<file path="src/rtl/texel_fetch_sequencer_if.sv">
// Bus bundle for the texel fetch sequencer: coordinate input, texture RAM
// read port and filter-side texel quad output.
interface texel_fetch_sequencer_if #(
    parameter int unsigned USER_WIDTH = 1,
    parameter int unsigned ADDR_WIDTH = 16
);
    logic                  s_valid;
    logic                  s_ready;
    logic [USER_WIDTH-1:0] s_user;
    logic [31:0]           s_texS;
    logic [31:0]           s_texT;

    logic                  mem_rd;
    logic [ADDR_WIDTH-1:0] mem_addr;
    logic [31:0]           mem_rdata;

    logic                  m_valid;
    logic                  m_ready;
    logic [USER_WIDTH-1:0] m_user;
    logic [31:0]           m_texel00;
    logic [31:0]           m_texel01;
    logic [31:0]           m_texel10;
    logic [31:0]           m_texel11;
    logic [15:0]           m_texelSubCoordS;
    logic [15:0]           m_texelSubCoordT;

    // Sequencer side
    modport slave (
        input  s_valid, s_user, s_texS, s_texT, mem_rdata, m_ready,
        output s_ready, mem_rd, mem_addr,
        output m_valid, m_user, m_texel00, m_texel01, m_texel10, m_texel11,
        output m_texelSubCoordS, m_texelSubCoordT
    );

    // Rasterizer / RAM / filter side
    modport master (
        output s_valid, s_user, s_texS, s_texT, mem_rdata, m_ready,
        input  s_ready, mem_rd, mem_addr,
        input  m_valid, m_user, m_texel00, m_texel01, m_texel10, m_texel11,
        input  m_texelSubCoordS, m_texelSubCoordT
    );
endinterface

</file>
<file path="src/rtl/texel_fetch_sequencer.sv">
// Bilinear texel fetch sequencer: maps a Q16.16 coordinate pair to four
// wrapped/clamped texel addresses, reads them one per cycle, emits the quad.
module texel_fetch_sequencer #(
    parameter int unsigned USER_WIDTH = 1,
    parameter int unsigned ADDR_WIDTH = 16,
    parameter int unsigned MAX_LOG2   = 8
) (
    input  logic                    aclk,
    input  logic                    resetn,
    input  logic [3:0]              conf_widthLog2,
    input  logic [3:0]              conf_heightLog2,
    input  logic                    conf_clampS,
    input  logic                    conf_clampT,
    input  logic                    conf_filterEnable,
    texel_fetch_sequencer_if.slave  bus
);

    localparam int unsigned LINE_W = 2 * MAX_LOG2;
    localparam int unsigned CRD_W  = 17;

    typedef enum logic [2:0] {
        IDLE  = 3'd0,
        RD00  = 3'd1,
        RD01  = 3'd2,
        RD10  = 3'd3,
        RD11  = 3'd4,
        DRAIN = 3'd5,
        OUT   = 3'd6
    } state_t;

    state_t r_state;
    state_t w_state_nxt;

    logic                    w_accept;
    logic [3:0]              w_wlg;
    logic [3:0]              w_hlg;
    logic signed [CRD_W-1:0] w_x0;
    logic signed [CRD_W-1:0] w_x1;
    logic signed [CRD_W-1:0] w_y0;
    logic signed [CRD_W-1:0] w_y1;
    logic [MAX_LOG2-1:0]     w_cx0;
    logic [MAX_LOG2-1:0]     w_cx1;
    logic [MAX_LOG2-1:0]     w_cy0;
    logic [MAX_LOG2-1:0]     w_cy1;
    logic [ADDR_WIDTH-1:0]   w_addr00;
    logic [ADDR_WIDTH-1:0]   w_addr01;
    logic [ADDR_WIDTH-1:0]   w_addr10;
    logic [ADDR_WIDTH-1:0]   w_addr11;

    logic                    w_rd_nxt;
    logic [1:0]              w_rd_idx_nxt;
    logic [ADDR_WIDTH-1:0]   w_addr_nxt;

    logic [ADDR_WIDTH-1:0]   r_addr01;
    logic [ADDR_WIDTH-1:0]   r_addr10;
    logic [ADDR_WIDTH-1:0]   r_addr11;
    logic                    r_filt;
    logic                    r_s_ready;
    logic                    r_m_valid;
    logic                    r_mem_rd;
    logic [ADDR_WIDTH-1:0]   r_mem_addr;
    logic [1:0]              r_rd_idx;
    logic                    r_pend;
    logic [1:0]              r_pend_idx;
    logic [USER_WIDTH-1:0]   r_user;
    logic [31:0]             r_tex00;
    logic [31:0]             r_tex01;
    logic [31:0]             r_tex10;
    logic [31:0]             r_tex11;
    logic [15:0]             r_sub_s;
    logic [15:0]             r_sub_t;

    // Map one signed texel coordinate onto [0, 2^lg) by wrap or clamp.
    function automatic logic [MAX_LOG2-1:0] f_coord(
        input logic signed [CRD_W-1:0] c,
        input logic [3:0]              lg,
        input logic                    clamp
    );
        logic [CRD_W-1:0] lim;
        logic [CRD_W-1:0] res;
        lim = (CRD_W'(1) << lg) - CRD_W'(1);
        if (!clamp) begin
            res = $unsigned(c) & lim;
        end else if (c[CRD_W-1]) begin
            res = '0;
        end else if ($unsigned(c) > lim) begin
            res = lim;
        end else begin
            res = $unsigned(c);
        end
        return MAX_LOG2'(res);
    endfunction

    function automatic logic [ADDR_WIDTH-1:0] f_addr(
        input logic [MAX_LOG2-1:0] y,
        input logic [MAX_LOG2-1:0] x,
        input logic [3:0]          lg
    );
        logic [LINE_W-1:0] a;
        a = (LINE_W'(y) << lg) | LINE_W'(x);
        return ADDR_WIDTH'(a);
    endfunction

    assign w_accept = bus.s_valid && r_s_ready;

    // Oversized texture dimensions saturate to the largest supported size.
    assign w_wlg = (conf_widthLog2  > 4'(MAX_LOG2)) ? 4'(MAX_LOG2) : conf_widthLog2;
    assign w_hlg = (conf_heightLog2 > 4'(MAX_LOG2)) ? 4'(MAX_LOG2) : conf_heightLog2;

    assign w_x0 = {bus.s_texS[31], bus.s_texS[31:16]};
    assign w_y0 = {bus.s_texT[31], bus.s_texT[31:16]};
    assign w_x1 = w_x0 + 17'sd1;
    assign w_y1 = w_y0 + 17'sd1;

    assign w_cx0 = f_coord(w_x0, w_wlg, conf_clampS);
    assign w_cx1 = f_coord(w_x1, w_wlg, conf_clampS);
    assign w_cy0 = f_coord(w_y0, w_hlg, conf_clampT);
    assign w_cy1 = f_coord(w_y1, w_hlg, conf_clampT);

    assign w_addr00 = f_addr(w_cy0, w_cx0, w_wlg);
    assign w_addr01 = f_addr(w_cy0, w_cx1, w_wlg);
    assign w_addr10 = f_addr(w_cy1, w_cx0, w_wlg);
    assign w_addr11 = f_addr(w_cy1, w_cx1, w_wlg);

    // State register
    always_ff @(posedge aclk or negedge resetn) begin
        if (!resetn) begin
            r_state <= IDLE;
        end else begin
            r_state <= w_state_nxt;
        end
    end

    // Next state and the read strobe/address to be registered for it
    always_comb begin
        w_state_nxt  = r_state;
        w_rd_nxt     = 1'b0;
        w_rd_idx_nxt = 2'd0;
        w_addr_nxt   = '0;

        case (r_state)
            IDLE:    if (w_accept) w_state_nxt = RD00;
            RD00:    w_state_nxt = r_filt ? RD01 : DRAIN;
            RD01:    w_state_nxt = RD10;
            RD10:    w_state_nxt = RD11;
            RD11:    w_state_nxt = DRAIN;
            DRAIN:   w_state_nxt = OUT;
            OUT:     if (bus.m_ready) w_state_nxt = IDLE;
            default: w_state_nxt = IDLE;
        endcase

        // RD00 is only entered from IDLE, so its address comes straight from the input.
        case (w_state_nxt)
            RD00: begin
                w_rd_nxt     = 1'b1;
                w_rd_idx_nxt = 2'd0;
                w_addr_nxt   = w_addr00;
            end
            RD01: begin
                w_rd_nxt     = 1'b1;
                w_rd_idx_nxt = 2'd1;
                w_addr_nxt   = r_addr01;
            end
            RD10: begin
                w_rd_nxt     = 1'b1;
                w_rd_idx_nxt = 2'd2;
                w_addr_nxt   = r_addr10;
            end
            RD11: begin
                w_rd_nxt     = 1'b1;
                w_rd_idx_nxt = 2'd3;
                w_addr_nxt   = r_addr11;
            end
            default: ;
        endcase
    end

    // Registered handshake and RAM port
    always_ff @(posedge aclk or negedge resetn) begin
        if (!resetn) begin
            r_s_ready  <= 1'b1;
            r_m_valid  <= 1'b0;
            r_mem_rd   <= 1'b0;
            r_mem_addr <= '0;
            r_rd_idx   <= 2'd0;
            r_pend     <= 1'b0;
            r_pend_idx <= 2'd0;
        end else begin
            r_s_ready  <= (w_state_nxt == IDLE);
            r_m_valid  <= (w_state_nxt == OUT);
            r_mem_rd   <= w_rd_nxt;
            r_mem_addr <= w_addr_nxt;
            r_rd_idx   <= w_rd_idx_nxt;
            r_pend     <= r_mem_rd;
            r_pend_idx <= r_rd_idx;
        end
    end

    // Transaction context latched at accept; read data lands one cycle after the strobe.
    always_ff @(posedge aclk or negedge resetn) begin
        if (!resetn) begin
            r_addr01 <= '0;
            r_addr10 <= '0;
            r_addr11 <= '0;
            r_filt   <= 1'b0;
            r_user   <= '0;
            r_sub_s  <= '0;
            r_sub_t  <= '0;
            r_tex00  <= '0;
            r_tex01  <= '0;
            r_tex10  <= '0;
            r_tex11  <= '0;
        end else begin
            if (w_accept) begin
                r_addr01 <= w_addr01;
                r_addr10 <= w_addr10;
                r_addr11 <= w_addr11;
                r_filt   <= conf_filterEnable;
                r_user   <= bus.s_user;
                r_sub_s  <= conf_filterEnable ? bus.s_texS[15:0] : 16'd0;
                r_sub_t  <= conf_filterEnable ? bus.s_texT[15:0] : 16'd0;
            end
            if (r_pend) begin
                unique case (r_pend_idx)
                    2'd0: begin
                        r_tex00 <= bus.mem_rdata;
                        if (!r_filt) begin
                            r_tex01 <= bus.mem_rdata;
                            r_tex10 <= bus.mem_rdata;
                            r_tex11 <= bus.mem_rdata;
                        end
                    end
                    2'd1: r_tex01 <= bus.mem_rdata;
                    2'd2: r_tex10 <= bus.mem_rdata;
                    2'd3: r_tex11 <= bus.mem_rdata;
                endcase
            end
        end
    end

    assign bus.s_ready          = r_s_ready;
    assign bus.mem_rd           = r_mem_rd;
    assign bus.mem_addr         = r_mem_addr;
    assign bus.m_valid          = r_m_valid;
    assign bus.m_user           = r_user;
    assign bus.m_texel00        = r_tex00;
    assign bus.m_texel01        = r_tex01;
    assign bus.m_texel10        = r_tex10;
    assign bus.m_texel11        = r_tex11;
    assign bus.m_texelSubCoordS = r_sub_s;
    assign bus.m_texelSubCoordT = r_sub_t;

endmodule

</file>
<file path="src/flat_wrapper.sv">
// flat-port wrapper written by rule: the top's interface ports become plain ports
module texel_fetch_sequencer_flat 
#(
    parameter int unsigned USER_WIDTH = 1,
    parameter int unsigned ADDR_WIDTH = 16,
    parameter int unsigned MAX_LOG2   = 8
)
  (aclk, resetn, conf_widthLog2, conf_heightLog2, conf_clampS, conf_clampT, conf_filterEnable, bus_s_valid, bus_s_user, bus_s_texS, bus_s_texT, bus_mem_rdata, bus_m_ready, bus_s_ready, bus_mem_rd, bus_mem_addr, bus_m_valid, bus_m_user, bus_m_texel00, bus_m_texel01, bus_m_texel10, bus_m_texel11, bus_m_texelSubCoordS, bus_m_texelSubCoordT);
  texel_fetch_sequencer_if #(.USER_WIDTH(USER_WIDTH), .ADDR_WIDTH(ADDR_WIDTH)) bus_i ();
  input  logic aclk;
  input  logic resetn;
  input  logic [3:0] conf_widthLog2;
  input  logic [3:0] conf_heightLog2;
  input  logic conf_clampS;
  input  logic conf_clampT;
  input  logic conf_filterEnable;
  input wire logic [$bits(bus_i.s_valid)-1:0] bus_s_valid;
  input wire logic [$bits(bus_i.s_user)-1:0] bus_s_user;
  input wire logic [$bits(bus_i.s_texS)-1:0] bus_s_texS;
  input wire logic [$bits(bus_i.s_texT)-1:0] bus_s_texT;
  input wire logic [$bits(bus_i.mem_rdata)-1:0] bus_mem_rdata;
  input wire logic [$bits(bus_i.m_ready)-1:0] bus_m_ready;
  output wire logic [$bits(bus_i.s_ready)-1:0] bus_s_ready;
  output wire logic [$bits(bus_i.mem_rd)-1:0] bus_mem_rd;
  output wire logic [$bits(bus_i.mem_addr)-1:0] bus_mem_addr;
  output wire logic [$bits(bus_i.m_valid)-1:0] bus_m_valid;
  output wire logic [$bits(bus_i.m_user)-1:0] bus_m_user;
  output wire logic [$bits(bus_i.m_texel00)-1:0] bus_m_texel00;
  output wire logic [$bits(bus_i.m_texel01)-1:0] bus_m_texel01;
  output wire logic [$bits(bus_i.m_texel10)-1:0] bus_m_texel10;
  output wire logic [$bits(bus_i.m_texel11)-1:0] bus_m_texel11;
  output wire logic [$bits(bus_i.m_texelSubCoordS)-1:0] bus_m_texelSubCoordS;
  output wire logic [$bits(bus_i.m_texelSubCoordT)-1:0] bus_m_texelSubCoordT;
  assign bus_i.s_valid = bus_s_valid;
  assign bus_i.s_user = bus_s_user;
  assign bus_i.s_texS = bus_s_texS;
  assign bus_i.s_texT = bus_s_texT;
  assign bus_i.mem_rdata = bus_mem_rdata;
  assign bus_i.m_ready = bus_m_ready;
  assign bus_s_ready = bus_i.s_ready;
  assign bus_mem_rd = bus_i.mem_rd;
  assign bus_mem_addr = bus_i.mem_addr;
  assign bus_m_valid = bus_i.m_valid;
  assign bus_m_user = bus_i.m_user;
  assign bus_m_texel00 = bus_i.m_texel00;
  assign bus_m_texel01 = bus_i.m_texel01;
  assign bus_m_texel10 = bus_i.m_texel10;
  assign bus_m_texel11 = bus_i.m_texel11;
  assign bus_m_texelSubCoordS = bus_i.m_texelSubCoordS;
  assign bus_m_texelSubCoordT = bus_i.m_texelSubCoordT;
  texel_fetch_sequencer #(.USER_WIDTH(USER_WIDTH), .ADDR_WIDTH(ADDR_WIDTH), .MAX_LOG2(MAX_LOG2)) u_core (.aclk(aclk), .resetn(resetn), .conf_widthLog2(conf_widthLog2), .conf_heightLog2(conf_heightLog2), .conf_clampS(conf_clampS), .conf_clampT(conf_clampT), .conf_filterEnable(conf_filterEnable), .bus(bus_i));
endmodule
</file>
<file path="config.mk">
export PLATFORM = asap7
export DESIGN_NAME = texel_fetch_sequencer_flat
export DESIGN_NICKNAME = d
export VERILOG_FILES = /design/src/rtl/texel_fetch_sequencer_if.sv /design/src/rtl/texel_fetch_sequencer.sv /design/src/flat_wrapper.sv
export SDC_FILE = /design/constraint.sdc
export NUM_CORES = 1
export LEC_CHECK = 0
export BUFFER_PORTS_ARGS = -buffer_cell BUFx2_ASAP7_75t_R
export CORE_MARGIN = 0.75
export CORE_UTILIZATION = 55
export CORNER = TC
export CTS_CLUSTER_DIAMETER = 8
export CTS_CLUSTER_SIZE = 25
export DETAILED_ROUTE_END_ITERATION = 10
export HOLD_SLACK_MARGIN = 3.0
export PLACE_DENSITY = 0.8
export SLEW_MARGIN = 20
export SYNTH_ARGS = -nofsm -noshare
export SYNTH_HDL_FRONTEND = slang
export SYNTH_SLANG_ARGS = --single-unit
</file>
<file path="constraint.sdc">
# times in ps, capacitances in fF
create_clock -name aclk -period 570 [get_ports aclk]
set_input_delay 28.5 -clock aclk [delete_from_list [all_inputs] [get_ports aclk]]
set_output_delay 28.5 -clock aclk [all_outputs]
set_load 2 [all_outputs]
</file>
# After elaboration in Yosys (flattened, before gate mapping)
# Cells that the tools add are included.
# op_classes
addsub	4
order_cmp	6
n_eq_ne	15
shifts	4
n_mux	27
bitwise_logic	8
n_reduce_logical	12
# op_table
op	n
case mux 32 bit (2 select lines)	3
2-to-1 mux 8 bit	12
> comparator 17 bit	4
bitwise OR 16 x 8 -> 16 bit	4
case mux 16 bit (4 select lines)	1
adder 16 x 2 -> 17 bit, second input constant	2
left shift 1 x 4 -> 17 bit, first input constant	2
subtractor 17 x 2 -> 17 bit, second input constant	2
AND 8 bit	4
2-to-1 mux 16 bit	2
2-to-1 mux 32 bit	1
left shift 8 x 4 -> 16 bit	2
case mux 3 bit (7 select lines)	1
equality test 3 bit, second input constant	5
equality test 3 x 2 -> 1 bit, second input constant	4
2-to-1 mux 3 bit	3
AND reduction 3 bit	3
> comparator 4 bit, second input constant	2
2-to-1 mux 4 bit	2
equality test 3 x 1 -> 1 bit, second input constant	2
zero test 3 bit	2
case mux 2 bit (3 select lines)	1
nonzero test 2 bit	3
equality test 2 bit, second input constant	2
other kinds (7)	7
# totals
ff_bits	237
input_bits	112
output_inout_bits	180
wordCells	95

# Logic depth before layout (Yosys ltp)
# Gate-level depths: netlist (run 1).
# depth
depth_word	11
ltp_mapped	14
ltp_nobuf	11

# Worst setup path after synthesis (run 1)
# Ideal clock, no wire load.
# synth_timing
path_kind	input to register
startpoint	in conf_heightLog2[1]
endpoint	reg u_core.r_addr11[7]
setup_time_ps	27.9
arrival_time_ps	417.6
required_ps	542.1
slack_ps	124.5
path_stages	13
n_path_buf	2
cell_sequence	BUFx4f OR3x2 OA211x2 AO21x1 OR4x1 AOI22x1 OA21x2 BUFx6f AOI221x1 AND2x2 OR5x1 OA211x2 AOI22x1
# synth_between
elab_chain_len	10
elab_cells_between_ends	11
cone_classes	add/sub (1); order compare (2); shift (2); mux (4); bitwise (2)
# synth_rtl
item	line_no	text
start: declaration	flat_wrapper.sv:13	input logic [3:0] conf_heightLog2;
> comparator 4 bit	texel_fetch_sequencer.sv:108	assign w_hlg = (conf_heightLog2 > 4'(MAX_LOG2)) ? 4'(MAX_LOG2) : conf_heightLog2;
2-to-1 mux 4 bit (*)	texel_fetch_sequencer.sv:108	
left shift 1 x 4 -> 17 bit (*)	texel_fetch_sequencer.sv:81	lim = (CRD_W'(1) << lg) - CRD_W'(1);
subtractor 17 x 2 -> 17 bit (*)	texel_fetch_sequencer.sv:81	
> comparator 17 bit	texel_fetch_sequencer.sv:86	end else if ($unsigned(c) > lim) begin
2-to-1 mux 8 bit	texel_fetch_sequencer.sv:86	
2-to-1 mux 8 bit	texel_fetch_sequencer.sv:84	end else if (c[CRD_W-1]) begin
2-to-1 mux 8 bit (*)	texel_fetch_sequencer.sv:82	if (!clamp) begin
left shift 8 x 4 -> 16 bit (*)	texel_fetch_sequencer.sv:100	a = (LINE_W'(y) << lg) | LINE_W'(x);
bitwise OR 16 x 8 -> 16 bit (*)	texel_fetch_sequencer.sv:100	
end signal: assignment	texel_fetch_sequencer.sv:217	r_addr11 <= w_addr11;
end: declaration	texel_fetch_sequencer.sv:56	logic [ADDR_WIDTH-1:0] r_addr11;
# Mark *: on every way between the ends. The rest lies on a longest branch, timed or not.
# A chain may end at the register's enable or synchronous reset.

# Worst setup path after layout (run 1)
# layout_timing
startpoint	in bus_s_texT[17]
endpoint	reg u_core.r_addr11[7]
# layout_between
elab_chain_len	7
elab_cells_between_ends	8
cone_classes	add/sub (1); order compare (1); shift (1); mux (3); bitwise (2)
# layout_rtl
item	line_no	text
start: declaration	flat_wrapper.sv:20	input wire logic [$bits(bus_i.s_texT)-1:0] bus_s_texT;
adder 16 x 2 -> 17 bit (*)	texel_fetch_sequencer.sv:113	assign w_y1 = w_y0 + 17'sd1;
> comparator 17 bit	texel_fetch_sequencer.sv:86	
2-to-1 mux 8 bit	texel_fetch_sequencer.sv:86	
2-to-1 mux 8 bit	texel_fetch_sequencer.sv:84	
2-to-1 mux 8 bit (*)	texel_fetch_sequencer.sv:82	
left shift 8 x 4 -> 16 bit (*)	texel_fetch_sequencer.sv:100	
bitwise OR 16 x 8 -> 16 bit (*)	texel_fetch_sequencer.sv:100	
# Marked as above.

==> flow_summary.json, run 1 <==
{
  "clock_path_buffers": 3,
  "dr.pass1.iters": 4,
  "synth.ff_latch_count": 229,
  "crit_required_ps": 641,
  "tightest_slew_ps": 249,
  "drc_errors": 0,
  "register_area_um2": 86.8,
  "fin_crit_sh": 0.734,
  "synth_fa_ha_area_frac": 0.00204,
  "vdd_drop_max_uv": 3920,
  "min_path_type": "in -> reg",
  "grt_pass1_wl_um": 7520,
  "die_w_um": 20.3,
  "fillers": 1646,
  "synth_comb_area_leader": "compound AO/OA/AOI/OAI gates",
  "async_flop_share": 1.00,
  "cts_tree": "built",
  "arrival_ps": 489,
  "dr_wl_m4_um": 689,
  "clock_skew_ps": 7.54,
  "finalInstanceArea_um2": 245,
  "initial_utilization": 0.554,
  "die_h_um": 20.3,
  "status": "complete, no violations",
  "fmax_mhz": 2390,
  "end_kind": "flip-flop",
  "critPathLaunch": "bus_s_texT[17]",
  "grt.total_usage": 0.139,
  "cts-root-buf": "BUFx4",
  "min_period_ps": 418,
  "core_um2": 349,
  "powerDensity_nw_per_um2": 9520,
  "area_growth_pct": 26.9,
  "synth_simple_gate_area_frac": 0.181,
  "cts_setup_buffers": 0,
  "clock_latency_ps": 93,
  "hold_path.startpoint": "bus_m_ready",
  "drt-total-wl_um": 4880,
  "yosysSeqAreaShare": 0.449,
  "overflow": 0,
  "place_congestion": 0.608,
  "place_hpwl_um": 3270,
  "io_buffers": 291,
  "first_global_vias": 14900,
  "cap_viol_max_count": 0,
  "post-place-ws_ps": 64.3,
  "startpoint_type": "primary input",
  "synth_warnings": 1,
  "path_clk_slew_ps": 24,
  "grt_setup_unrepaired": "false",
  "h-tree-depth": 1,
  "synth_xor_xnor_area_share": 0.0158,
  "nets": 2250,
  "path_class": "in -> reg",
  "drv_slew": 0,
  "top_layer_used": "M5",
  "wl_m2_um": 1490,
  "synth_area_um2": 193,
  "cts.sink_count": 229,
  "syn_inst": 1429,
  "ys.flop_type": "DFFASRHQNx1",
  "cts_buffers": 15,
  "setup_viol": 0,
  "synthDistinctLibCells": 46,
  "m3_length_um": 2500,
  "num_rows": 69,
  "vias": 16300,
  "r2r-start": "u_core.r_pend_idx[1]",
  "dieArea_um2": 410,
  "cellLeakagePower_nw": 168,
  "grt_max_degree": 89,
  "rrSetupSlack_ps": 216,
  "layout-drive-gt1-share": 0.375,
  "vias_per_cell": 7.15,
  "postPlaceCellArea_um2": 223,
  "io_pins": 292,
  "finalHoldViolCount": 0,
  "fin_ws_ps": 152,
  "final_antenna_net_count": 0,
  "syn_area_per_cell_um2": 0.135,
  "whs_path_depth": 6,
  "tns_ps": 0,
  "synth_compound_area_frac": 0.260,
  "relSlewSlack": 0.223,
  "wl_per_cell_um": 2.14,
  "multi_input_area_um2": 88.8,
  "power_mw": 2.34,
  "holdBufCountCts": 251,
  "rr_worst_depth": 6,
  "insertedDiodeCount": 0,
  "drt_iter0_markers": 417,
  "crit_fanout": 16
}
==> Yosys cell counts, drive strengths merged, types with 12 or more instances <==
cell type  instances  area (um2)
OR3               25        2.20
XNOR2             14        2.26
BUF               91        7.03
AND4              14        1.43
OR4               12        1.24
DFFASRHQN        229        86.8
OA211             30        3.50
AO221             21        3.06
AOI21             20        2.33
OR2               17        1.49
AO21             184        16.1
AOI22             20        2.92
AND3              72        6.30
NOR2             119        10.4
OA21              89        9.08
AND2              36        3.21
NAND2             85        7.44
INV              245        10.7
AO32              14        1.63
==> worst max-delay path: stages <==
cell	delay (ps)
BUFx2	36
AND5x1	64
AND5x1	54
AND4x1	37
AO21x1	25
AND3x1	31
AND2x4	29
AOI221x1	38
AND2x2	36
OR5x1	46
OA211x2	43
AOI22x1	16
==> kinds of logic after synthesis <==
logic type | Yosys count
fa+ha+maj | 3
compound gates | 451
buf+inv | 336
other cells | 1
simple gates | 390
flops | 229
xor+xnor | 19
==> final timing paths <==
check | to
worst max-delay path | u_core.r_addr11[7]
worst min-delay path | u_core.bus.m_valid
worst max register to register | u_core.bus.m_texel10[23]
worst min register to register | u_core.r_pend_idx[1]
max in group asynchronous | u_core.bus.s_ready
min in group asynchronous | u_core.bus.m_texel11[7]
==> flip-flops by register name (all words and copies together) (netlist names) <==
name,count
u_core.bus.m_texelSubCoordT,16
u_core.bus.mem_rd,1
u_core.bus.m_texel01,32
u_core.bus.s_ready,1
u_core.r_rd_idx,2
u_core.bus.m_valid,1
u_core.bus.mem_addr,16
u_core.bus.m_texel11,32
u_core.bus.m_texelSubCoordS,16
u_core.bus.m_user,1
u_core.bus.m_texel00,32
u_core.bus.m_texel10,32
u_core.r_filt,1
u_core.r_pend_idx,2
u_core.r_state,3
u_core.r_pend,1
u_core.r_addr11,16
u_core.r_addr10,8
u_core.r_addr01,16
==> metrics by stage <==
step           hold slack (ps)   util  cells
2_1_floorplan             1.83      -   1657
3_3_place_gp              45.3  0.638   2005
3_5_place_dp              41.2  0.638   2005
4_1_cts                   4.39  0.702   2279
5_1_grt                   5.24  0.703   2282
6_report                  8.08  0.703   2282
==> cell type report <==
| type | instances | area share |
|---|---|---|
| tap | 138 | 0.0164 |
| clock buffer | 16 | 0.0105 |
| tie | 229 | 0.0408 |
| inverter | 245 | 0.0437 |
| clock inverter | 7 | 0.00612 |
| timing repair buffer | 555 | 0.167 |
| sequential | 229 | 0.354 |
| multi-input combinational | 863 | 0.362 |
==> where the power goes <==
group / leakage (nW) / switching [mW] / internal, mW / total [mW]
sequential: 38.9 / 0.152 / 0.767 / 0.919
clock: 4.83 / 0.167 / 0.0992 / 0.266
combinational: 124 / 0.587 / 0.564 / 1.15
==> layer usage <==
metal  global-route usage  up-vias
M1                      -     5985
M2                  0.306     8688
M3                  0.303     1422
M4                 0.0353      224
M5                 0.0331        0
M6                      0        0
M7                      0        -
==> cells in the final DEF (no fill, tap or decap), types with 13 or more instances in the layout <==
cell type and n:
BUFx2 543, INVx1 245, DFFASRHQNx1 229, TIEHIx1 229, AO21x1 183, NOR2x1 119
OA21x2 89, NAND2x1 85, AND3x1 72, AND2x2 35, OA211x2 30, OR3x1 24
AO221x1 21, AOI21x1 20, AOI22x1 20, OR2x2 17, AND4x1 14, AO32x1 14
BUFx8 14, XNOR2x2 13
No activity file was read; power rests on OpenSTA's default activity.
==> inputs of run 2 (changes only) <==
==> constraint.sdc (replaced) <==
# times in ps, capacitances in fF
create_clock -name aclk -period 425 [get_ports aclk]
set_input_delay 21.25 -clock aclk [delete_from_list [all_inputs] [get_ports aclk]]
set_output_delay 21.25 -clock aclk [all_outputs]
set_load 2 [all_outputs]
==> run 2 against run 1 <==
Effect of this change:
- cell count increased by 4.9%
- combinational power grew 38%
- global-route usage increased by 0.66 points
- clock-buffer cell count shrank 1
- die area unchanged
- worst hold slack worse by 2.8 ps
- setup slack worse by 93 ps
- register-to-register slack worse by 130 ps
- largest power group unchanged
- highest routed layer is now M6
==> flow_summary.json, run 2 (synthesis results as in run 1) <==
{
  "status": "complete, no violations",
  "grtUsagem4": 0.0280,
  "crit_buf_inv": 2,
  "grt_setup_unrepaired": "false",
  "clock_skew_ps": 5.43,
  "path_clk_slew_ps": 29,
  "first_global_vias": 15600,
  "clock_path_buffers": 3,
  "crit_path_top_delay_cell": "AO33x2",
  "core_um2": 349,
  "top_usage_layer": "M2",
  "relSlewSlack": 0.446,
  "io_buffers": 291,
  "io_pins": 292,
  "final_common_cell": "BUFx2",
  "register_area_um2": 86.8,
  "min_period_ps": 366,
  "cts_setup_buffers": 0,
  "wl_per_cell_um": 2.13,
  "grt_pass1_wl_um": 7870,
  "finalInstanceArea_um2": 255,
  "cts-root-buf": "BUFx4",
  "vias_per_cell": 7.12,
  "drt_iter0_markers": 478,
  "cts_tree": "built",
  "nets": 2366,
  "h-tree-depth": 1,
  "grt.total_usage": 0.146,
  "startpoint_type": "primary input",
  "dr.pass1.iters": 4,
  "fillers": 1638,
  "cp_slowest_stage_delay_ps": 49,
  "path_cells": "BUFx2 > NOR2x1 > AND2x2 > AO33x2 > AND5x1 > AO21x1 > BUFx6f > OR3x1 > AO33x2 > OR2x2 > OA211x2 > AO21x1 > AO222x2",
  "grtUsagem3": 0.322,
  "final_antenna_net_count": 0,
  "vias": 17000,
  "final_cell_mix": "BUFx2 (545), INVx1 (245), DFFASRHQNx1 (229), TIEHIx1 (229), AO21x1 (183)",
  "cellLeakagePower_nw": 184,
  "path_class": "in -> reg",
  "postPlaceCellArea_um2": 234,
  "powerDensity_nw_per_um2": 12300,
  "drv_slew": 0,
  "cts.sink_count": 229,
  "multi_input_area_um2": 89.0,
  "insertedDiodeCount": 0,
  "cts_buffers": 13,
  "fmax_mhz": 2730,
  "grtUsagem2": 0.323,
  "dieArea_um2": 410,
  "overflow": 0,
  "tightest_slew_ps": 177,
  "layout-drive-gt1-share": 0.406,
  "die_h_um": 20.3,
  "num_rows": 69,
  "crit_required_ps": 507,
  "clock_latency_ps": 88,
  "min_path_type": "in -> reg",
  "cap_viol_max_count": 0,
  "finalNonFillerCells": 2394,
  "crit_family": "compound AO/OA/AOI/OAI gates",
  "place_hpwl_um": 3490,
  "finalHoldViolCount": 0,
  "vdd_drop_max_uv": 5590,
  "place_congestion": 0.630,
  "holdBufCountCts": 251,
  "setup_viol": 0,
  "grt_max_degree": 95,
  "crit_fanout": 13,
  "fin_crit_sh": 0.861,
  "area_growth_pct": 32.0,
  "drc_errors": 0,
  "post-place-cells": 2121,
  "die_w_um": 20.3,
  "end_kind": "flip-flop",
  "arrival_ps": 448,
  "drt-total-wl_um": 5110,
  "initial_utilization": 0.554
}
-- run 2: cell types whose count changed in the layout (fill, tap and decap cells not counted), moves of 2 or more --
cell    change
BUFx3     +103
BUFx6f     +11
BUFx10      +3
BUFx2       +2
BUFx8       -2
INVx4       -2
-- run 2: worst paths after layout --
check / startpoint / cells past startpoint / slack (ps) / end
setup / recovery: conf_heightLog2[3] / 13 / 59 / u_core.bus.mem_addr[3]
hold / removal: bus_mem_rdata[4] / 5 / 5 / u_core.bus.m_texel00[4]
setup reg to reg: u_core.bus.s_ready / 6 / 87 / u_core.bus.m_texelSubCoordS[9]
hold reg to reg: u_core.bus.mem_rd / 1 / 44 / u_core.r_pend
max in group asynchronous: resetn / 6 / 309 / u_core.bus.s_ready
min in group asynchronous: resetn / 6 / 18 / u_core.r_addr11[5]
-- run 2: routing by layer --
| layer | routed length [um] | share of wire |
|---|---|---|
| M2 | 1530 | 0.30 |
| M4 | 696 | 0.14 |
| M6 | 3 | 0.00059 |
| M7 | 0 | 0 |
| M3 | 2670 | 0.52 |
| M5 | 209 | 0.041 |
-- run 2: tightest hold or removal path, stage by stage --
cell,delay [ps]
BUFx2,15
BUFx2,17
BUFx2,18
BUFx2,21
AO21x1,22
-- run 2: through the flow --
step	hold slack, ps	power, mW	utilization	TNS [ps]	setup WS [ps]
floorplan	-5.42	2.28	-	-6.62	-3.39
global placement	46.9	2.68	0.670	-208	-18.2
detailed placement	47.5	2.70	0.670	-365	-24.5
CTS	3.53	3.10	0.730	0	67.2
global route	3.45	3.23	0.731	0	57.9
finish	5.26	3.13	0.731	0	59.1
-- run 2: area by class of cell --
type                       instances  area share
clock buffer                      15     0.00954
clock inverter                     2    0.000971
inverter                         245      0.0420
multi-input combinational        863       0.348
sequential                       229       0.340
tap                              138      0.0158
tie                              229      0.0392
timing repair buffer             673       0.204
-- run 2: where the power goes --
| part | internal, mW | total, mW | leakage [nW] | switching, mW |
|---|---|---|---|---|
| sequential | 1.03 | 1.23 | 38.9 | 0.204 |
| clock | 0.116 | 0.310 | 3.62 | 0.194 |
| combinational | 0.782 | 1.59 | 142 | 0.807 |
